This run uses the IHP SG13G2 PDK with a modified .lib file. The gates' delay, capacitance and power values were changed, so the results differ from those of the original IHP SG13G2. The other PDK files (.lef, .gds, wire RC) are unchanged.

**src/rtl/phase_accum.sv**
```systemverilog
// DDS phase accumulator: 24-bit phase advanced per sample tick, with jump/glide increment
// updates over a valid/ready handshake, note-on phase reset and a wrap pulse.
module phase_accum #(
  parameter int unsigned ACC_W       = 24,
  parameter int unsigned ADDR_W      = 16,
  parameter int unsigned GLIDE_SHIFT = 4
) (
  input  logic              i_clk,
  input  logic              i_rst,
  input  logic              i_tick,
  input  logic [ACC_W-1:0]  i_inc,
  input  logic              i_inc_valid,
  output logic              o_inc_ready,
  input  logic              i_glide,
  input  logic              i_phase_rst,
  output logic [ADDR_W-1:0] o_addr,
  output logic              o_wrap,
  output logic              o_busy
);

  typedef enum logic [0:0] {StIdle, StGlide} state_e;

  state_e           state_q;
  logic [ACC_W-1:0] acc_q, cur_inc_q, tgt_inc_q;
  logic             rst_pend_q, wrap_q;

  logic [ACC_W:0]   sum;
  logic             glide_up;
  logic [ACC_W-1:0] diff, step, glide_next;

  always_comb begin
    sum      = {1'b0, acc_q} + {1'b0, cur_inc_q};
    glide_up = tgt_inc_q > cur_inc_q;
    diff     = glide_up ? (tgt_inc_q - cur_inc_q) : (cur_inc_q - tgt_inc_q);
    step     = diff >> GLIDE_SHIFT;
    // Small gaps still converge one LSB per tick; step never exceeds diff.
    if (step == '0) step = ACC_W'(1);
    glide_next = glide_up ? (cur_inc_q + step) : (cur_inc_q - step);
  end

  always_ff @(posedge i_clk) begin
    if (i_rst) begin
      state_q    <= StIdle;
      acc_q      <= '0;
      cur_inc_q  <= '0;
      tgt_inc_q  <= '0;
      rst_pend_q <= 1'b0;
      wrap_q     <= 1'b0;
    end else begin
      if (i_tick) begin
        if (rst_pend_q || i_phase_rst) begin
          acc_q      <= '0;
          wrap_q     <= 1'b0;
          rst_pend_q <= 1'b0;
        end else begin
          acc_q  <= sum[ACC_W-1:0];
          wrap_q <= sum[ACC_W];
        end
      end else begin
        wrap_q     <= 1'b0;
        rst_pend_q <= rst_pend_q | i_phase_rst;
      end

      case (state_q)
        StIdle: begin
          if (i_inc_valid) begin
            if (!i_glide || (i_inc == cur_inc_q)) begin
              cur_inc_q <= i_inc;
            end else begin
              tgt_inc_q <= i_inc;
              state_q   <= StGlide;
            end
          end
        end
        StGlide: begin
          if (i_tick) begin
            cur_inc_q <= glide_next;
            if (glide_next == tgt_inc_q) state_q <= StIdle;
          end
        end
        default: state_q <= StIdle;
      endcase
    end
  end

  assign o_addr      = acc_q[ACC_W-1 -: ADDR_W];
  assign o_wrap      = wrap_q;
  assign o_busy      = (state_q == StGlide);
  assign o_inc_ready = (state_q == StIdle);

endmodule
```
**config.mk**
```make
export PLATFORM = ihp-sg13g2
export DESIGN_NAME = phase_accum
export DESIGN_NICKNAME = d
export VERILOG_FILES = /design/src/rtl/phase_accum.sv
export SDC_FILE = /design/constraint.sdc
export NUM_CORES = 1
export LEC_CHECK = 0
export ABC_AREA = 0
export BUFFER_PORTS_ARGS = -buffer_cell sg13g2_buf_1
export CORE_AREA = 18 18 243 246
export DETAILED_ROUTE_END_ITERATION = 16
export DIE_AREA = 0 0 261 264
export HOLD_SLACK_MARGIN = 0.1
export LIB_FILES = /design/modified/sg13g2_stdcell_typ_1p20V_25C.lib
export PLACE_DENSITY = 0.65
export SLEW_MARGIN = 10
export SYNTH_ARGS = -nofsm -noshare
export SYNTH_HDL_FRONTEND = slang
export SYNTH_SLANG_ARGS = --single-unit
```
**constraint.sdc**
```tcl
create_clock -name i_clk -period 4.3 [get_ports i_clk]
set_input_delay 0 -clock i_clk [delete_from_list [all_inputs] [get_ports i_clk]]
set_output_delay 0 -clock i_clk [all_outputs]
set_load 0.03 [all_outputs]
```
**ihp-sg13g2_excerpts/config.mk**
```make
# Excerpt of ihp-sg13g2/config.mk
# A value set with ?= is a default, which the design's own settings replace.
export DONT_USE_CELLS += \
sg13g2_lgcp_1 \
sg13g2_sighold \
sg13g2_slgcp_1 \
sg13g2_dfrbp_2
export IO_PLACER_V ?= Metal2
export IO_PLACER_H ?= Metal3
export MIN_ROUTING_LAYER    ?= Metal2
export MAX_ROUTING_LAYER    ?= Metal5
```
**ihp-sg13g2_excerpts/tech.lef**
```lef
# Excerpt of ihp-sg13g2/lef/sg13g2_tech.lef
LAYER Metal1
  TYPE ROUTING ;
  DIRECTION HORIZONTAL ;
  PITCH 0.42 ;
  WIDTH 0.16 ;
END Metal1
LAYER Metal2
  TYPE ROUTING ;
  DIRECTION VERTICAL ;
  PITCH 0.48 ;
  WIDTH 0.20 ;
END Metal2
LAYER Metal3
  TYPE ROUTING ;
  DIRECTION HORIZONTAL ;
  PITCH 0.42 ;
  WIDTH 0.20 ;
END Metal3
LAYER Metal4
  TYPE ROUTING ;
  DIRECTION VERTICAL ;
  PITCH 0.48 ;
  WIDTH 0.20 ;
END Metal4
LAYER Metal5
  TYPE ROUTING ;
  DIRECTION HORIZONTAL ;
  PITCH 0.42 ;
  WIDTH 0.20 ;
END Metal5
# Excerpt of ihp-sg13g2/lef/sg13g2_stdcell.lef
SITE CoreSite
  CLASS CORE ;
  SIZE 0.48 BY 3.78 ;
END CoreSite
```
**ihp-sg13g2_excerpts/setRC.tcl**
```tcl
# Excerpt of ihp-sg13g2/setRC.tcl
# Resistance in kohm and capacitance in pF, per um of wire. Final timing uses extracted values instead.
set_layer_rc -layer Metal2 -resistance 2.53519E-03 -capacitance 1.69121E-04
set_layer_rc -layer Metal3 -resistance 1.54329E-03 -capacitance 1.82832E-04
set_layer_rc -layer Metal4 -resistance 6.31424E-04 -capacitance 1.66454E-04
set_layer_rc -layer Metal5 -resistance 6.84051E-04 -capacitance 8.57431E-05
set_wire_rc -signal -resistance 2.07259E-03 -capacitance 1.73072E-04
set_wire_rc -clock -resistance 2.48603E-03 -capacitance 1.44812E-04
```
**ihp-sg13g2_excerpts/modified/cells.lib**
```liberty
/* modified .lib (not the original values) */
/* Excerpt of the modified library that the flow read. It holds, for a selection of cell families,
   the type with the most total area after synthesis of the first run. It also covers part of the
   worst setup path after layout of the first run. Delay tables are given for some arcs of that
   path, cut to the rows and columns near its slews and loads. Where several tables fit an arc's
   edges, the slowest sets its delay; tables that set no delay on this path are left out. Further
   tables are examples, with their first few index points only. Other cells, attributes and tables
   are omitted. */
/* /design/modified/sg13g2_stdcell_typ_1p20V_25C.lib (modified) */
library (sg13g2_stdcell_typ_1p20V_25C) {
  delay_model : table_lookup;
  capacitive_load_unit (1,pf);
  leakage_power_unit : "1pW";
  time_unit : "1ns";
  voltage_unit : "1V";
  nom_voltage : 1.2;
  power_lut_template (POWER_7x7ds1) {
    variable_1 : input_transition_time;
    variable_2 : total_output_net_capacitance;
  }
  lu_table_template (TIMING_DELAY_7x7ds1) {
    variable_1 : input_net_transition;
    variable_2 : total_output_net_capacitance;
  }
  power_lut_template (passive_POWER_7x1ds1) {
    variable_1 : input_transition_time;
  }
  cell (sg13g2_a21oi_1) {
    area : 9.072;
    cell_leakage_power : 45.7908;
    pin (Y) {
      direction : "output";
      function : "!((A1*A2)+B1)";
      max_capacitance : 0.3;
      timing () {
        related_pin : "A2";
        timing_sense : negative_unate;
        timing_type : combinational;
        cell_rise (TIMING_DELAY_7x7ds1) {
          index_1 ("0.0186, 0.0966");
          index_2 ("0.001, 0.0234");
          values ( \
            "0.0505499, 0.171535", \
            "0.0764745, 0.202066" \
          );
        }
      }
      internal_power () {
        related_pin : "B1";
        rise_power (POWER_7x7ds1) {
          index_1 ("0.0186, 0.0966");
          index_2 ("0.001, 0.0234");
          values ( \
            "0.00231502, 0.00277691", \
            "0.00225366, 0.00252001" \
          );
        }
      }
    }
    pin (A1) {
      direction : "input";
      capacitance : 0.00277281;
    }
    pin (A2) {
      direction : "input";
      capacitance : 0.00280553;
    }
    pin (B1) {
      direction : "input";
      capacitance : 0.00264803;
    }
  }
  cell (sg13g2_and2_1) {
    area : 9.072;
    cell_leakage_power : 67.4289;
    pin (X) {
      direction : "output";
      function : "(A*B)";
      max_capacitance : 0.3;
      timing () {
        related_pin : "A";
        timing_sense : positive_unate;
        timing_type : combinational;
        cell_rise (TIMING_DELAY_7x7ds1) {
          index_1 ("0.0186, 0.0966");
          index_2 ("0.001, 0.0234");
          values ( \
            "0.0477342, 0.097259", \
            "0.0709108, 0.121136" \
          );
        }
      }
    }
    pin (A) {
      direction : "input";
      capacitance : 0.00233916;
    }
    pin (B) {
      direction : "input";
      capacitance : 0.00233323;
    }
  }
  cell (sg13g2_buf_1) {
    area : 7.2576;
    cell_leakage_power : 56.2617;
    pin (X) {
      direction : "output";
      function : "A";
      max_capacitance : 0.3;
      timing () {
        related_pin : "A";
        timing_sense : positive_unate;
        timing_type : combinational;
        cell_fall (TIMING_DELAY_7x7ds1) {
          index_1 ("0.0186, 0.0966");
          index_2 ("0.001, 0.0234");
          values ( \
            "0.0395237, 0.0809182", \
            "0.064111, 0.106602" \
          );
        }
      }
    }
    pin (A) {
      direction : "input";
      capacitance : 0.0026029;
    }
  }
  cell (sg13g2_dfrbpq_1) {
    area : 48.9888;
    cell_leakage_power : 280.784;
    pin (Q) {
      direction : "output";
      function : "IQ";
      max_capacitance : 0.3;
      timing () {
        related_pin : "CLK";
        timing_sense : non_unate;
        timing_type : rising_edge;
        cell_rise (TIMING_DELAY_7x7ds1) {
          index_1 ("0.0186, 0.0966");
          index_2 ("0.001, 0.0234, 0.039");
          values ( \
            "0.14537, 0.206047, 0.246331", \
            "0.180311, 0.241523, 0.281915" \
          );
        }
      }
    }
    pin (CLK) {
      direction : "input";
      capacitance : 0.00318513;
      internal_power () {
        rise_power (passive_POWER_7x1ds1) {
          index_1 ("0.0186, 0.0966, 0.174");
          values ( \
            "0.0112677, 0.0108737, 0.0109006" \
          );
        }
      }
    }
    pin (D) {
      direction : "input";
      capacitance : 0.00163256;
    }
    pin (RESET_B) {
      direction : "input";
      capacitance : 0.00584966;
    }
    ff (IQ,IQN) {
      clear : "RESET_B'";
      clocked_on : "CLK";
      next_state : "D";
    }
  }
  cell (sg13g2_inv_1) {
    area : 5.4432;
    cell_leakage_power : 47.2524;
    pin (Y) {
      direction : "output";
      function : "!(A)";
      max_capacitance : 0.3;
      timing () {
        related_pin : "A";
        timing_sense : negative_unate;
        timing_type : combinational;
        cell_rise (TIMING_DELAY_7x7ds1) {
          index_1 ("0.0186, 0.0966");
          index_2 ("0.001, 0.0234");
          values ( \
            "0.01748, 0.0721624", \
            "0.0338584, 0.108272" \
          );
        }
      }
    }
    pin (A) {
      direction : "input";
      capacitance : 0.00306817;
    }
  }
  cell (sg13g2_mux2_1) {
    area : 18.144;
    cell_leakage_power : 201.998;
    pin (X) {
      direction : "output";
      function : "(!S*A0)+(S*A1)";
      max_capacitance : 0.3;
      timing () {
        related_pin : "A0";
        timing_sense : positive_unate;
        timing_type : combinational;
        cell_rise (TIMING_DELAY_7x7ds1) {
          index_1 ("0.0186, 0.0966, 0.174");
          index_2 ("0.001, 0.0234, 0.039");
          values ( \
            "0.0552114, 0.104564, 0.135585", \
            "0.0800298, 0.129615, 0.160704", \
            "0.0969185, 0.147128, 0.178316" \
          );
        }
      }
    }
    pin (A0) {
      direction : "input";
      capacitance : 0.00330885;
    }
    pin (A1) {
      direction : "input";
      capacitance : 0.00343269;
    }
    pin (S) {
      direction : "input";
      capacitance : 0.00600987;
    }
  }
  cell (sg13g2_nand2_1) {
    area : 7.2576;
    cell_leakage_power : 47.1224;
    pin (Y) {
      direction : "output";
      function : "!(A*B)";
      max_capacitance : 0.3;
    }
    pin (A) {
      direction : "input";
      capacitance : 0.00395372;
    }
    pin (B) {
      direction : "input";
      capacitance : 0.00408002;
    }
  }
  cell (sg13g2_nand2b_1) {
    area : 9.072;
    pin (Y) {
      direction : "output";
      function : "!(!A_N*B)";
      max_capacitance : 0.3;
      timing () {
        related_pin : "A_N";
        timing_sense : positive_unate;
        timing_type : combinational;
        cell_fall (TIMING_DELAY_7x7ds1) {
          index_1 ("0.0186, 0.0966, 0.174");
          index_2 ("0.001, 0.0234");
          values ( \
            "0.0570118, 0.144404", \
            "0.0863209, 0.174253", \
            "0.104504, 0.192707" \
          );
        }
      }
    }
    pin (A_N) {
      direction : "input";
      capacitance : 0.00307179;
    }
    pin (B) {
      direction : "input";
      capacitance : 0.00414476;
    }
  }
  cell (sg13g2_nor2_1) {
    area : 7.2576;
    cell_leakage_power : 63.8511;
    pin (Y) {
      direction : "output";
      function : "!(A+B)";
      max_capacitance : 0.3;
      timing () {
        related_pin : "B";
        timing_sense : negative_unate;
        timing_type : combinational;
        cell_fall (TIMING_DELAY_7x7ds1) {
          index_1 ("0.0186, 0.0966");
          index_2 ("0.001, 0.0234, 0.039");
          values ( \
            "0.0225969, 0.0759528, 0.111457", \
            "0.0444924, 0.123374, 0.161907" \
          );
        }
      }
    }
    pin (A) {
      direction : "input";
      capacitance : 0.003588;
    }
    pin (B) {
      direction : "input";
      capacitance : 0.00344449;
    }
  }
  cell (sg13g2_o21ai_1) {
    area : 9.072;
    cell_leakage_power : 59.5208;
    pin (Y) {
      direction : "output";
      function : "!((A1+A2)*B1)";
      max_capacitance : 0.3;
      timing () {
        related_pin : "A2";
        timing_sense : negative_unate;
        timing_type : combinational;
        cell_rise (TIMING_DELAY_7x7ds1) {
          index_1 ("0.0186, 0.0966");
          index_2 ("0.001, 0.0234");
          values ( \
            "0.0643322, 0.238", \
            "0.0966871, 0.277191" \
          );
        }
      }
    }
    pin (A1) {
      direction : "input";
      capacitance : 0.00387728;
    }
    pin (A2) {
      direction : "input";
      capacitance : 0.00384169;
    }
    pin (B1) {
      direction : "input";
      capacitance : 0.00369107;
    }
  }
  cell (sg13g2_or3_1) {
    area : 12.7008;
    cell_leakage_power : 107.292;
    pin (X) {
      direction : "output";
      function : "(A+B+C)";
      max_capacitance : 0.3;
      timing () {
        related_pin : "A";
        timing_sense : positive_unate;
        timing_type : combinational;
        cell_rise (TIMING_DELAY_7x7ds1) {
          index_1 ("0.0186, 0.0966");
          index_2 ("0.001, 0.0234");
          values ( \
            "0.0445439, 0.0912159", \
            "0.072755, 0.119699" \
          );
        }
      }
    }
    pin (A) {
      direction : "input";
      capacitance : 0.00329467;
    }
    pin (B) {
      direction : "input";
      capacitance : 0.00321009;
    }
    pin (C) {
      direction : "input";
      capacitance : 0.00305191;
    }
  }
  cell (sg13g2_tiehi) {
    area : 7.2576;
    cell_leakage_power : 36.5816;
    pin (L_HI) {
      direction : "output";
      function : "1";
    }
  }
  cell (sg13g2_xnor2_1) {
    area : 14.5152;
    cell_leakage_power : 89.5928;
    pin (Y) {
      direction : "output";
      function : "!(A^B)";
      max_capacitance : 0.3;
      internal_power () {
        related_pin : "B";
        rise_power (POWER_7x7ds1) {
          index_1 ("0.0186, 0.0966");
          index_2 ("0.001, 0.0234");
          values ( \
            "0.00596599, 0.0059412", \
            "0.0057131, 0.00583134" \
          );
        }
      }
    }
    pin (A) {
      direction : "input";
      capacitance : 0.00556557;
    }
    pin (B) {
      direction : "input";
      capacitance : 0.00503743;
    }
  }
  cell (sg13g2_xor2_1) {
    area : 14.5152;
    pin (X) {
      direction : "output";
      function : "(A^B)";
      max_capacitance : 0.3;
      timing () {
        related_pin : "A";
        timing_sense : positive_unate;
        timing_type : combinational;
        when : "!B";
        cell_rise (TIMING_DELAY_7x7ds1) {
          index_1 ("0.0186, 0.0966, 0.174");
          index_2 ("0.001, 0.0234, 0.039");
          values ( \
            "0.0747088, 0.213866, 0.307935", \
            "0.11305, 0.251502, 0.345804", \
            "0.138956, 0.276751, 0.370868" \
          );
        }
      }
    }
    pin (A) {
      direction : "input";
      capacitance : 0.00568782;
    }
    pin (B) {
      direction : "input";
      capacitance : 0.00508425;
    }
  }
}
```
Results with the modified .lib:
=== Word-level counts from Yosys, hierarchy flattened ===
Cells that the tools add are included.

* Multiplexer cells: 15
* Add/sub/neg operators: 5
* Magnitude comparators: 1
* Bitwise logic cells: 4
* Equality and inequality tests: 6
* Reductions and logical operators: 7

{| class="wikitable"
|+ Operators with widths
! cell !! number
|-
| $mux 24 || 6
|-
| $eq 24x24->1 || 2
|-
| $pmux 24 s2 || 1
|-
| $sub 24x24->24 || 2
|-
| $add 24x24->25 || 1
|-
| $add 24x20->24 || 1
|-
| $gt 24x24->1 || 1
|-
| $logic_not 24->1 || 1
|-
| $sub 24x20->24 || 1
|-
| $mux 20 || 1
|-
| $mux 1 || 6
|-
| $reduce_and 3->1 || 2
|-
| $ne 2x1->1 const B || 2
|-
| $ne 2x2->1 const B || 2
|-
| $not 1->1 || 3
|-
| $reduce_or 3->1 || 1
|-
| $logic_or 1x1->1 || 2
|-
| $pmux 1 s2 || 1
|-
| $logic_not 1->1 || 1
|-
| $or 1x1->1 || 1
|}

* Register bits: 75
* Output and inout port bits: 19
* Input bits: 30

=== Logic depth before layout (Yosys ltp) ===
Gate-level depths: netlist of the first run.

* Depth after elaboration: 10
* Gate-level depth with buffers: 42

=== Worst setup path before layout of the first run ===
No wires, ideal clock.

* Path type: register to register
* From: reg cur_inc_q[2]
* To: reg state_q, in the netlist o_busy
* Setup time: 127 ps
* Slack: 262 ps
* Data arrival time: 3911 ps
* Path buffers: 10
* Clock period less this slack: 4038 ps
* Stages on the path, launching flop included: 37
* Required time: 4173 ps
* Path through: dfrbpq_1 buf_2 nand2b_1 nand4_1 nor3_2 o21ai_1 buf_2 a21o_1 buf_4 a221oi_1 nand3_1 nand3_1 nand4_1 nor4_2 a21o_1 buf_1 mux2_1 and4_1 buf_1 nor4_2 or3_1 o21ai_1 buf_2 a221oi_1 o21ai_1 buf_2 and2_1 buf_4 a221oi_1 buf_2 a221oi_1 nor4_2 a22oi_1 buf_4 xnor2_1 and4_1 a221oi_1

* Longest elaborated chain between the ends: 10
* Elaborated cells between the ends (all ways): 17
* Those cells by class: 4 x add/sub; 1 x order compare; 2 x eq/ne; 8 x mux; 2 x reduce/logical

{| class="wikitable"
|+ RTL lines
! what !! RTL line !! text
|-
| from (decl) || 24 || <nowiki>logic [ACC_W-1:0] acc_q, cur_inc_q, tgt_inc_q;</nowiki>
|-
| from (signal assigned) || 68 || <nowiki>cur_inc_q <= i_inc;</nowiki>
|-
| from (signal assigned) || 77 || <nowiki>cur_inc_q <= glide_next;</nowiki>
|-
| $sub 24x24->24 or $gt 24x24->1 (tied branches) || 34, 33 ||
|-
| $mux 24 || 34 || <nowiki>diff = glide_up ? (tgt_inc_q - cur_inc_q) : (cur_inc_q - tgt_inc_q);</nowiki>
|-
| $logic_not 24->1 || 37 || <nowiki>if (step == '0) step = ACC_W'(1);</nowiki>
|-
| $mux 20 || 37 ||
|-
| $sub 24x20->24 or $add 24x20->24 (tied branches) || 38 || <nowiki>glide_next = glide_up ? (cur_inc_q + step) : (cur_inc_q - step);</nowiki>
|-
| $mux 24 || 38 ||
|-
| $eq 24x24->1 || 78 || <nowiki>if (glide_next == tgt_inc_q) state_q <= StIdle;</nowiki>
|-
| $mux 1 || 78 ||
|-
| $mux 1 || 76 || <nowiki>if (i_tick) begin</nowiki>
|-
| $pmux 1 s2 (*) || 64 || <nowiki>case (state_q)</nowiki>
|-
| to (signal assigned) || 71 || <nowiki>state_q <= StGlide;</nowiki>
|-
| to (signal assigned) || 78 ||
|-
| to (signal assigned) || 81 || <nowiki>default: state_q <= StIdle;</nowiki>
|-
| to (decl) || 23 || <nowiki>state_e state_q;</nowiki>
|}

Every way passes the cells marked *; elsewhere a longest branch is shown, timed or not.
A chain may end at the register's enable or synchronous reset.

=== Final worst setup path of the first run ===
* From: reg cur_inc_q[15]
* To: reg cur_inc_q[7]

* Longest elaborated chain between the ends: 8
* Elaborated cells between the ends (all ways): 15
* Those cells by class: 4 x add/sub; 1 x order compare; 2 x eq/ne; 5 x mux; 3 x reduce/logical

{| class="wikitable"
|+ RTL lines
! what !! RTL line
|-
| $sub 24x24->24 or $gt 24x24->1 (tied branches) || 34, 33
|-
| $mux 24 || 34
|-
| $logic_not 24->1 || 37
|-
| $mux 20 || 37
|-
| $sub 24x20->24 or $add 24x20->24 (tied branches) || 38
|-
| $mux 24 || 38
|-
| $mux 24 || 76
|-
| $pmux 24 s2 || 64
|}

Parallel ways exist; a longest one is shown, timed or not. The select of a mux whose other input is x is not followed.

=== Use of the excerpt's cells after synthesis of the first run ===
{| class="wikitable"
|+ Cells by type
! library cell !! number !! area (µm²)
|-
| dfrbpq_1 || 75 || 3674.2
|-
| xnor2_1 || 108 || 1567.6
|-
| a21oi_1 || 156 || 1415.2
|-
| nand2_1 || 188 || 1364.4
|-
| o21ai_1 || 144 || 1306.4
|-
| buf_1 || 146 || 1059.6
|-
| nor2_1 || 118 || 856.4
|-
| xor2_1 || 57 || 827.4
|-
| nand2b_1 || 67 || 607.8
|-
| mux2_1 || 24 || 435.5
|-
| inv_1 || 67 || 364.7
|-
| and2_1 || 36 || 326.6
|-
| or3_1 || 22 || 279.4
|-
| tiehi || 1 || 7.3
|-
| types not in the excerpt (26) || 492 || 5836.0
|-
| total || 1701 || 19928.4
|}

=== Cell delays on the worst setup path of the routed design of the first run ===
Loads are pin plus wire capacitance. Wire resistance can move a delay away from a plain table lookup.

* Path type: register to register
* Clock arrival at the launching flip-flop: 0.2244 ns

{| class="wikitable"
|+ Arc by arc
! library cell !! timing arc !! transitions !! wire delay to the input (ns) !! input transition (ns) !! fanout !! load (pF) !! cell delay (ns) !! output arrival (ns)
|-
| dfrbpq_1 || CLK -> Q || rise -> rise || 0.0000 || 0.0202 || 4 || 0.0199 || 0.1972 || 0.4216
|-
| buf_1 || A -> X || rise -> rise || 0.0001 || 0.0819 || 3 || 0.0140 || 0.0862 || 0.5079
|-
| buf_1 || A -> X || rise -> rise || 0.0001 || 0.0494 || 3 || 0.0142 || 0.0762 || 0.5841
|-
| xor2_1 || A -> X || rise -> rise || 0.0001 || 0.0496 || 2 || 0.0129 || 0.1638 || 0.7481
|-
| buf_1 || A -> X || rise -> rise || 0.0001 || 0.1399 || 3 || 0.0256 || 0.1253 || 0.8735
|-
| nor2_1 || B -> Y || rise -> fall || 0.0002 || 0.0832 || 1 || 0.0034 || 0.0487 || 0.9224
|-
| a21o_1 || A1 -> X || fall -> fall || 0.0000 || 0.0438 || 3 || 0.0164 || 0.1339 || 1.0563
|-
| o21ai_1 || A2 -> Y || fall -> rise || 0.0002 || 0.0614 || 1 || 0.0036 || 0.1029 || 1.1594
|-
| a21oi_1 || A1 -> Y || rise -> fall || 0.0000 || 0.0846 || 1 || 0.0084 || 0.0909 || 1.2504
|-
| nand2b_1 || A_N -> Y || fall -> fall || 0.0002 || 0.0686 || 3 || 0.0146 || 0.1288 || 1.3793
|-
| a21oi_1 || A1 -> Y || fall -> rise || 0.0002 || 0.0897 || 1 || 0.0081 || 0.1050 || 1.4845
|-
| xor2_1 || B -> X || rise -> rise || 0.0001 || 0.0979 || 2 || 0.0118 || 0.1762 || 1.6608
|-
| [21 not listed] || n/a || n/a || n/a || n/a || n/a || n/a || n/a || n/a
|-
| buf_1 || A -> X || fall -> fall || 0.0000 || 0.0167 || 1 || 0.0037 || 0.0440 || 3.8645
|-
| buf_1 || A -> X || fall -> fall || 0.0000 || 0.0162 || 1 || 0.0042 || 0.0447 || 3.9093
|-
| buf_1 || A -> X || fall -> fall || 0.0000 || 0.0172 || 1 || 0.0036 || 0.0438 || 3.9531
|-
| buf_1 || A -> X || fall -> fall || 0.0000 || 0.0158 || 1 || 0.0056 || 0.0472 || 4.0003
|-
| buf_1 || A -> X || fall -> fall || 0.0001 || 0.0200 || 1 || 0.0073 || 0.0516 || 4.0520
|-
| buf_1 || A -> X || fall -> fall || 0.0001 || 0.0238 || 1 || 0.0080 || 0.0541 || 4.1062
|-
| buf_1 || A -> X || fall -> fall || 0.0001 || 0.0254 || 1 || 0.0044 || 0.0479 || 4.1542
|-
| buf_1 || A -> X || fall -> fall || 0.0000 || 0.0177 || 1 || 0.0056 || 0.0478 || 4.2021
|-
| buf_1 || A -> X || fall -> fall || 0.0001 || 0.0201 || 1 || 0.0047 || 0.0469 || 4.2490
|-
| a21oi_1 || A2 -> Y || fall -> rise || 0.0000 || 0.0182 || 1 || 0.0050 || 0.0720 || 4.3210
|-
| nand2_1 || B -> Y || rise -> fall || 0.0000 || 0.0648 || 1 || 0.0036 || 0.0556 || 4.3767
|-
| a21oi_1 || A2 -> Y || fall -> rise || 0.0000 || 0.0486 || 1 || 0.0021 || 0.0664 || 4.4431
|}

* Data arrival time: 4.4431 ns
* Required time: 4.4109 ns
* Slack: -0.0322 ns

Results with the modified .lib:
==> results.ini, run 1 <==
[finish]
multi_input_area_mm2=0.0142
fin_nets=2122
layout_common_cells=418 x buf_1, 185 x nand2_1, 144 x o21ai_1
final_util=0.466
drive_gt1_frac=0.0821
final_common_cell=buf_1
regArea_mm2=0.00369
diodes=0
fin_area_mm2=0.0238
fillers=3210
areaGrowthSynthToFinish_pct=19.2

[job]
cap_violations=0

[yosys]
synthesis.area_mm2=0.0199
synth_top_cell_by_area=dfrbpq_1
yosysTopAreaCellShare=0.184
yosysUniqueCellTypes=40
ys_warn_count=1
ys_seq_area_frac=0.184
syn_area_per_cell_um2=11.7
ys_ff_latch=75
yosys-top-cells-area=dfrbpq_1 18%, xnor2_1 7.9%, a21oi_1 7.1%
syn_inst=1701

[setup_path]
cp.required_ns=4.41
worst_setup_path_start_kind=flip-flop
crit_start=cur_inc_q[15]
reg2regPathDepth=44
crit_slowest_cell=a221oi_1
worstSetupPathType=flip-flop to flip-flop
cp-end-kind=flip-flop
cp_slowest_stage_delay_ns=0.24
r2r-end=cur_inc_q[7]
r2r_start=cur_inc_q[15]
cp.arrival_ns=4.44
r2r_slack_ns=-0.03
cpMostUsedCell=buf_1
worstPathMaxFanout=4

[power_and_ir_drop]
power_leakage_nw=1100
power.total_mw=5.08
p_per_area_mw_per_mm2=214
peakVddDrop_mv=5.51

[place]
post_dp_cell_area_mm2=0.0215
dp_hpwl_um=44300
place_congestion=0.546
port_buffers=48

[floorplan]
die_h_um=264
nWellTaps=0
initial_core_util=0.391
die_w_um=261
rows=60
dieArea_mm2=0.0689
io-pin-count=49
core_mm2=0.0509

[timing]
fin_ws_ns=-0.0322
drv_fanout=1
period_minus_slack_ns=4.33
period_share=1.01
holdWs_ns=0.149
maxSlewHeadroom=0.824
finClkSkew_ns=0.0104
maxSlewViolCount=0
worst_pin_slew_ns=0.442
hold_violations=0
max_freq_mhz=231
rsz0062_at_grt=true
setup_viol=3

[clock_tree]
clk_pin_slew_ns=0.02
cts_buffer_depth=2
cts_buffers=17
cts-root-buf=buf_8
cts_tree=built
htree_num_levels=4
clk_latency_ns=0.23
clock-sinks=75

[routing]
routed-via-count=13363
ant_nets=0
routed_via_density=6.38
first_iter_violations=1070
wire_per_inst_um=26.1
drc=0
drt_pre_antenna_iters=5
drt_wl_total_um=54700

[global_route]
grt_pass1_vias=12297
antenna_found_initial=0
grtUsageTotal=0.101
grt.overflow.total=0
grt_max_degree=17
grt_pass1_wl_um=81700

[run_status]
violations=fanout limit, setup timing
status=complete, but fails checks

[hold_path]
min_path_cells=4
worstHoldStart=i_tick
holdPathEnd=cur_inc_q[22]
hold_class=primary input to flip-flop

## layer usage
layer   global-route usage  vias up  part of all wire  routed length, um
Metal1                   -     6555                 -                  -
Metal2               0.255     6049              0.49              26600
Metal3               0.151      753              0.42              23000
Metal4             0.00960        6             0.095               5220
Metal5                   0        -           0.00033                 18
## layout make-up
class                           instances  share of cell area
Tie cell                               75              0.0229
Multi-Input combinational cell       1339               0.596
Sequential cell                        75               0.155
Timing Repair Buffer                  517               0.178
Clock inverter                          5             0.00115
Clock buffer                           17              0.0315
Inverter                               67              0.0154
## how the worst max path moves through the flow
stage                         endpoint
after detailed placement        o_busy
after global placement          o_busy
after floorplan                 o_busy
after global routing            o_busy
final                     cur_inc_q[7]
after CTS                       o_busy
## through the flow
stage	setup TNS (ns)	setup slack, ns	cells
final	-0.0710	-0.0322	2095
after global routing	-2.09	-0.320	2095
after detailed placement	-0.498	-0.134	1951
after CTS	0	0.00133	2015
after global placement	-0.0978	-0.0497	1951
after floorplan	0	0.262	1775
## sequential cells by signal, summed over array words and instances, names as in the netlist
name / cells
o_wrap: 1
tgt_inc_q: 24
rst_pend_q: 1
cur_inc_q: 24
o_busy: 1
acc_q: 24
## kinds of logic after synthesis
logic type      synth area share
other cells             0.000364
compound gates             0.238
xor+xnor                   0.120
mux                       0.0267
simple gates               0.312
buf+inv                    0.118
flops                      0.184
## cells in the mapped netlist
master	number
tiehi	1
a21o_1	62
or3_1	22
buf_4	12
buf_1	146
nand2_2	3
buf_8	11
nand4_1	25
mux2_2	1
inv_1	67
xnor2_1	108
o21ai_1	144
nand3_1	53
or4_1	3
a22oi_1	25
mux2_1	24
a21oi_1	156
and4_1	7
nor3_1	37
nand2_1	188
nor2_2	1
nand3b_1	12
a221oi_1	62
nand2b_2	2
nor2_1	118
or2_1	27
and2_1	36
nor3_2	6
xor2_1	57
dfrbpq_1	75
nor4_1	25
buf_2	49
nand2b_1	67
mux4_1	2
nor4_2	9
a21oi_2	5
nor2b_2	2
nor2b_1	40
and3_1	10
buf_16	1
## where the power goes
part	switching, mW	internal, mW
logic	1.84	1.25
clock network	0.290	0.652
registers	0.0313	1.02
## critical path: cells and delay by family, from the launching register on
kind            cells  cell delay, ns
compound gates     14            1.62
xor+xnor            3            0.49
buf+inv            22            1.41
flops               1            0.20
simple gates        5            0.52
## timing repair
item | in CTS | in global routing
cloned | 0 | 0
hold buffers | 29 | 0
endpoints found under the setup margin | 7 | 15
setup buffers | 13 | 80
hold endpoints to repair | 49 | 0
resized for setup | 5 | 66
pin swaps | 10 | 78
No activity file was read; power rests on OpenSTA's default activity.
==> run 2, diff against run 1 <==
--- a/config.mk
+++ b/config.mk
@@ -7,12 +7,13 @@
 export LEC_CHECK = 0
 export ABC_AREA = 0
 export BUFFER_PORTS_ARGS = -buffer_cell sg13g2_buf_1
-export CORE_AREA = 18 18 243 246
+export CORE_AREA = 18 18 302 305
+export CTS_BUF_LIST = sg13g2_buf_4
 export DETAILED_ROUTE_END_ITERATION = 16
-export DIE_AREA = 0 0 261 264
+export DIE_AREA = 0 0 320 323
 export HOLD_SLACK_MARGIN = 0.1
 export LIB_FILES = /design/modified/sg13g2_stdcell_typ_1p20V_25C.lib
-export PLACE_DENSITY = 0.65
+export PLACE_DENSITY = 0.47
 export SLEW_MARGIN = 10
 export SYNTH_ARGS = -nofsm -noshare
 export SYNTH_HDL_FRONTEND = slang
Results with the modified .lib:
==> run 2 against run 1 <==
Net effect:
- the run still ends with fanout limit, setup timing unresolved
- sequential cell count did not move
- routed wire length rose by 10%
- utilization is 16 points lower
- sequential power is essentially flat
- cell area up 3.6%
- final cell count increased by 8.5%
- clock power shrank 60%
- critical endpoint is now o_busy
==> results.ini, run 2 (synthesis results as in run 1) <==
[clock_tree]
clk_latency_ns=0.23  ; about the same
clock-sinks=75  ; unchanged
cts-root-buf=buf_4
clk_pin_slew_ns=0.04  ; +0.02 ns
cts_tree=built
htree_num_levels=4  ; unchanged
cts_buffer_depth=2  ; unchanged
cts_buffers=17  ; unchanged

[hold_path]
worstHoldStart=i_tick
hold_class=primary input to flip-flop
min_path_cells=4  ; unchanged
holdPathEnd=cur_inc_q[22]

[floorplan]
initial_core_util=0.248  ; -0.143
rows=75  ; +25%
die_w_um=320  ; +23%
die_h_um=323  ; +22%
io-pin-count=49  ; unchanged
dieArea_mm2=0.103  ; +50%
core_mm2=0.0804  ; +58%
nWellTaps=0  ; unchanged

[routing]
ant_nets=0  ; unchanged
drt_pre_antenna_iters=6  ; +1
first_iter_violations=842  ; -21%
routed_via_density=5.89  ; -7.7%
drt_wl_total_um=60500  ; +10%
drc=0  ; unchanged
wire_per_inst_um=26.6  ; +1.8%
routed-via-count=13384  ; +0.16%

[place]
dp_cells=2168  ; +11%
place_congestion=0.529  ; -3.2%
port_buffers=48  ; unchanged
dp_slack_ns=-0.133  ; +0.00102 ns
dp_hpwl_um=52000  ; +17%
post_dp_cell_area_mm2=0.0232  ; +7.9%

[finish]
layout_common_cells=534 x buf_1, 186 x nand2_1, 150 x a21oi_1
diodes=0  ; unchanged
fillers=5717  ; +78%
fin_area_mm2=0.0246  ; +3.6%
fin_nets=2300  ; +8.4%
reg_top3=acc_q: 24 flops, cur_inc_q: 24 flops, tgt_inc_q: 24 flops
final_common_cell=buf_1
fin_cells=2273  ; +8.5%
areaGrowthSynthToFinish_pct=23.4
drive_gt1_frac=0.0955  ; +0.0134

[timing]
setup-tns-final_ns=-0.277  ; -0.206 ns
maxSlewViolCount=0  ; unchanged
worst_pin_slew_ns=0.366  ; -0.0767 ns
fin_ws_ns=-0.0775  ; -0.0453 ns
finClkSkew_ns=0.0122  ; +0.00175 ns
maxSlewHeadroom=0.854  ; +0.0306
period_share=1.02  ; +0.0105
rsz0062_at_grt=true
max_freq_mhz=228  ; -1.0%
period_minus_slack_ns=4.38  ; +0.0453 ns
drv_fanout=1  ; unchanged
setup_viol=5  ; +2
hold_violations=0  ; unchanged

[power_and_ir_drop]
p_int_mw=2.59  ; -11%
power_leakage_nw=2200  ; +99%
pwr-share-seq=0.220  ; +0.014
p_clk_frac=0.080  ; -0.106
swShare=0.453  ; +0.0270
netSwitchingPower_mw=2.14  ; -0.89%
comb_power_share=0.700  ; +0.092
peakVddDrop_mv=4.18  ; -24%
p_per_area_mw_per_mm2=193  ; -10%

[setup_path]
worst_setup_path_start_kind=flip-flop
cp_slowest_stage_delay_ns=0.19  ; -0.05 ns
cp.arrival_ns=4.49  ; +0.05 ns
r2r_slack_ns=-0.08  ; -0.05 ns
crit_slowest_cell=a221oi_1
reg2regPathDepth=40  ; -9.1%
r2r_start=cur_inc_q[10]
worstSetupPathType=flip-flop to flip-flop
worstPathMaxFanout=5  ; +1
cp.required_ns=4.41  ; about the same
cpMostUsedCell=buf_2
r2r-end=o_busy
cp-end-kind=flip-flop

[run_status]
status=complete, but fails checks
violations=fanout limit, setup timing

[global_route]
grt.overflow.total=0  ; unchanged
grt_pass1_wl_um=90700  ; +11%
grt_max_degree=17  ; unchanged
grtUsageTotal=0.0755  ; -0.0252
grt_pass1_vias=13131  ; +6.8%
antenna_found_initial=0  ; unchanged

[job]
cap_violations=0  ; unchanged

[run 2: changes by cell type in the layout (fill, tap and decap cells not counted), moves of 14 or more]
cell and change:
a21oi_1 +14, buf_2 +57, buf_16 -16, buf_1 +116, buf_4 +21, a21oi_2 -14
[run 2: final cells by class]
type,count,area [um2],area share
Timing Repair Buffer,695,5680,0.231
Inverter,67,365,0.0148
Clock inverter,5,27.2,0.00111
Sequential cell,75,3690,0.150
Multi-Input combinational cell,1339,14000,0.571
Clock buffer,17,247,0.0100
Tie cell,75,544,0.0221
[run 2: per-stage QoR]
| step | utilization | hold WS [ns] | total power, mW |
|---|---|---|---|
| global placement | 0.288 | 0.179 | 4.20 |
| floorplan | - | 0.0954 | 2.98 |
| detailed placement | 0.288 | 0.184 | 4.21 |
| global route | 0.306 | 0.128 | 5.10 |
| finish | 0.306 | 0.122 | 4.74 |
| CTS | 0.299 | 0.129 | 4.64 |
[run 2: how the worst max path moves through the flow]
stage / from / to / slack [ns] / cells past startpoint
2_1_floorplan: cur_inc_q[2] / o_busy / 0.26 / 36
3_3_place_gp: cur_inc_q[12] / o_busy / -0.13 / 34
3_5_place_dp: cur_inc_q[13] / cur_inc_q[23] / -0.13 / 39
4_1_cts: tgt_inc_q[14] / cur_inc_q[23] / -0.05 / 38
5_1_grt: tgt_inc_q[13] / o_busy / -0.32 / 39
6_report: cur_inc_q[10] / o_busy / -0.08 / 40
[run 2: per-layer routing]
metal | routed length, um | up-vias | track usage | part of all wire
Metal1 | - | 6913 | - | -
Metal2 | 30900 | 6103 | 0.186 | 0.51
Metal3 | 27100 | 368 | 0.122 | 0.45
Metal4 | 2490 | 0 | 0.000875 | 0.041
Metal5 | 0 | - | 0 | 0
[run 2: timing repair]
item,CTS,global route
pin swaps,12,76
endpoints found under the setup margin,9,15
setup buffers,8,49
hold endpoints to repair,49,0
gates resized for setup,9,60
hold buffers,28,0
[run 2: power by group through the flow]
| stage | clock, mW | combinational (mW) | sequential [mW] |
|---|---|---|---|
| floorplan | 0 | 1.95 | 1.03 |
| global placement | 0 | 3.15 | 1.05 |
| detailed placement | 0 | 3.16 | 1.05 |
| CTS | 0.392 | 3.21 | 1.04 |
| global route | 0.420 | 3.63 | 1.04 |
| finish | 0.381 | 3.32 | 1.04 |
[run 2: critical path: cells and delay by family (launching register included)]
| kind | cells | cell delay (ns) |
|---|---|---|
| and+or+nand+nor | 12 | 1.40 |
| xor gates and xnor gates | 1 | 0.14 |
| AOI/OAI and AO/OA | 12 | 1.32 |
| buffers and inverters | 14 | 1.12 |
| muxes | 1 | 0.10 |
| DFF | 1 | 0.18 |
==> run 3, diff against run 2 <==
--- a/config.mk
+++ b/config.mk
@@ -7,13 +7,12 @@
 export LEC_CHECK = 0
 export ABC_AREA = 0
 export BUFFER_PORTS_ARGS = -buffer_cell sg13g2_buf_1
-export CORE_AREA = 18 18 302 305
+export CORE_AREA = 18 18 346 267
 export CTS_BUF_LIST = sg13g2_buf_4
 export DETAILED_ROUTE_END_ITERATION = 16
-export DIE_AREA = 0 0 320 323
+export DIE_AREA = 0 0 364 285
 export HOLD_SLACK_MARGIN = 0.1
 export LIB_FILES = /design/modified/sg13g2_stdcell_typ_1p20V_25C.lib
-export PLACE_DENSITY = 0.47
 export SLEW_MARGIN = 10
 export SYNTH_ARGS = -nofsm -noshare
 export SYNTH_HDL_FRONTEND = slang
Results with the modified .lib:
==> run 3 against run 2 <==
Net effect:
- the flow still finishes with violations (fanout limit, setup timing)
- combinational power barely moved
- worst hold slack improved by 0.024 ns
- global-route usage fell by 0.54 points
- clock skew rose by 0.0022 ns
- cell area fell by 2.1%
- fmax fell by 1.2%
- critical path depth fell by 2
- sequential cell count did not move
- first-iteration DRC count rose by 27%
- total power barely moved
- sequential share of layout area rose by 0.40 points
- critical endpoint is now cur_inc_q[23]
- largest cell class unchanged
- largest power group unchanged
==> results.ini, run 3 (synthesis results as in run 1) <==
[routing]
drt_pre_antenna_iters=5  ; -1
drc=0  ; unchanged
drt_wl_total_um=60100  ; -0.65%
first_iter_violations=1067  ; +27%
ant_nets=0  ; unchanged
routed_via_density=6.26  ; +6.3%
wl_metal3_um=29700  ; +9.8%
wire_per_inst_um=27.5  ; +3.4%
metal4_length_um=3520  ; +41%
routed-via-count=13661  ; +2.1%
wl_metal2_um=26600  ; -14%

[place]
post_dp_cell_area_mm2=0.0217  ; -6.3%
dp_hpwl_um=48900  ; -6.0%
place_congestion=0.537  ; +1.5%
dp_cells=1988  ; -8.3%
port_buffers=48  ; unchanged

[finish]
areaGrowthSynthToFinish_pct=20.8
fin_area_mm2=0.0241  ; -2.1%
fillers=5589  ; -2.2%
fin_cells=2183  ; -4.0%
final_util=0.299  ; -0.00658
diodes=0  ; unchanged
multi_input_area_mm2=0.0143  ; +1.6%
fin_nets=2210  ; -3.9%
final_common_cell=buf_1
regArea_mm2=0.00371  ; +0.44%
reg_top3=acc_q: 24 flops, cur_inc_q: 24 flops, tgt_inc_q: 24 flops
drive_gt1_frac=0.110  ; +0.0145
layout_common_cells=478 x buf_1, 182 x nand2_1, 144 x o21ai_1

[global_route]
grt_pass1_wl_um=86300  ; -4.9%
grt_pass1_vias=12817  ; -2.4%
grt.overflow.total=0  ; unchanged
grt_max_degree=17  ; unchanged
grtUsageTotal=0.0701  ; -0.00544
antenna_found_initial=0  ; unchanged

[floorplan]
die_h_um=285  ; -12%
rows=65  ; -13%
nWellTaps=0  ; unchanged
io-pin-count=49  ; unchanged
die_w_um=364  ; +14%
initial_core_util=0.248  ; about the same
dieArea_mm2=0.104  ; +0.37%
core_mm2=0.0804  ; about the same

[clock_tree]
cts-root-buf=buf_4
clock-sinks=75  ; unchanged
htree_num_levels=4  ; unchanged
clk_pin_slew_ns=0.04  ; about the same
clk_latency_ns=0.23  ; about the same
cts_buffers=17  ; unchanged
cts_tree=built
cts_buffer_depth=2  ; unchanged

[power_and_ir_drop]
p_clk_frac=0.079  ; about the same
swShare=0.465  ; +0.0123
pwr-share-seq=0.221  ; about the same
netSwitchingPower_mw=2.20  ; +2.7%
comb_power_share=0.700  ; about the same
power_leakage_nw=2240  ; +1.6%
p_int_mw=2.53  ; -2.3%
p_per_area_mw_per_mm2=197  ; +2.2%
peakVddDrop_mv=4.76  ; +14%

[setup_path]
cp_slowest_stage_delay_ns=0.30  ; +0.11 ns
cp.required_ns=4.41  ; about the same
worst_setup_path_start_kind=flip-flop
cp.arrival_ns=4.54  ; +0.05 ns
cp-end-kind=flip-flop
worstSetupPathType=flip-flop to flip-flop
worstPathMaxFanout=5  ; unchanged
crit_slowest_cell=a221oi_1
r2r_slack_ns=-0.13  ; -0.05 ns

[timing]
finClkSkew_ns=0.0144  ; +0.00221 ns
setup_viol=7  ; +2
drv_fanout=1  ; unchanged
rsz0062_at_grt=true
max_freq_mhz=226  ; -1.2%
worst_pin_slew_ns=0.513  ; +0.147 ns
maxSlewHeadroom=0.795  ; -0.0587
period_share=1.03  ; +0.0124
fin_ws_ns=-0.131  ; -0.0532 ns
maxSlewViolCount=0  ; unchanged
period_minus_slack_ns=4.43  ; +0.0532 ns
hold_violations=0  ; unchanged

[run_status]
status=complete, but fails checks
violations=fanout limit, setup timing

[job]
cap_violations=0  ; unchanged

[hold_path]
hold_class=primary input to flip-flop

[run 3: changes by cell type in the layout (fill, tap and decap cells not counted), moves of 21 or more]
cell,delta
a21oi_1,-21
a21oi_2,+21
buf_2,-27
buf_1,-56
[run 3: what timing repair did]
item / in CTS / in global routing
setup buffers: 17 / 131
endpoints found under the hold margin: 49 / 0
pin swaps: 22 / 135
hold buffers: 27 / 0
endpoints found under the setup margin: 12 / 15
gates resized for setup: 11 / 117
[run 3: metrics by stage]
step                setup WS [ns]  power (mW)  hold WS [ns]  TNS [ns]
floorplan                   0.262        2.98        0.0954         0
global placement           -0.229        3.86         0.175     -1.17
detailed placement         -0.201        3.92         0.179     -1.52
CTS                      -0.00294        4.35         0.106  -0.00294
global route               -0.379        5.01         0.137     -2.43
finish                     -0.131        4.74         0.146    -0.583
[run 3: final timing paths]
check | startpoint | endpoint | cells after the start
setup / recovery | tgt_inc_q[1] | cur_inc_q[23] | 38
hold / removal | i_glide | tgt_inc_q[7] | 5
setup reg to reg | tgt_inc_q[1] | cur_inc_q[23] | 38
hold reg to reg | tgt_inc_q[4] | tgt_inc_q[4] | 2
[run 3: worst max-delay path: cells and delay by family (launching register included)]
kind	cells	cell delay, ns
buf+inv	12	0.93
compound gates	14	1.93
simple gates	10	0.91
flops	1	0.18
xor+xnor	2	0.38
[run 3: area by class of cell]
class,count,area share
multi-input cells,1339,0.593
repair buffers,605,0.204
flip-flops and latches,75,0.154
tie cells,75,0.0226
inverters,67,0.0151
clock buffers,17,0.0103
clock inverters,5,0.00113
[run 3: routing by layer]
metal   GRT usage  vias up  part of all wire
Metal5          0        -            0.0033
Metal4   0.000573       29             0.059
Metal3      0.134      658              0.50
Metal2      0.146     6237              0.44
Metal1          -     6737                 -
[run 3: power by group through the flow]
stage | clock network, mW | registers (mW) | logic [mW]
2_1_floorplan | 0 | 1.03 | 1.95
3_3_place_gp | 0 | 1.05 | 2.81
3_5_place_dp | 0 | 1.05 | 2.87
4_1_cts | 0.380 | 1.04 | 2.93
5_1_grt | 0.407 | 1.05 | 3.55
6_report | 0.373 | 1.05 | 3.32
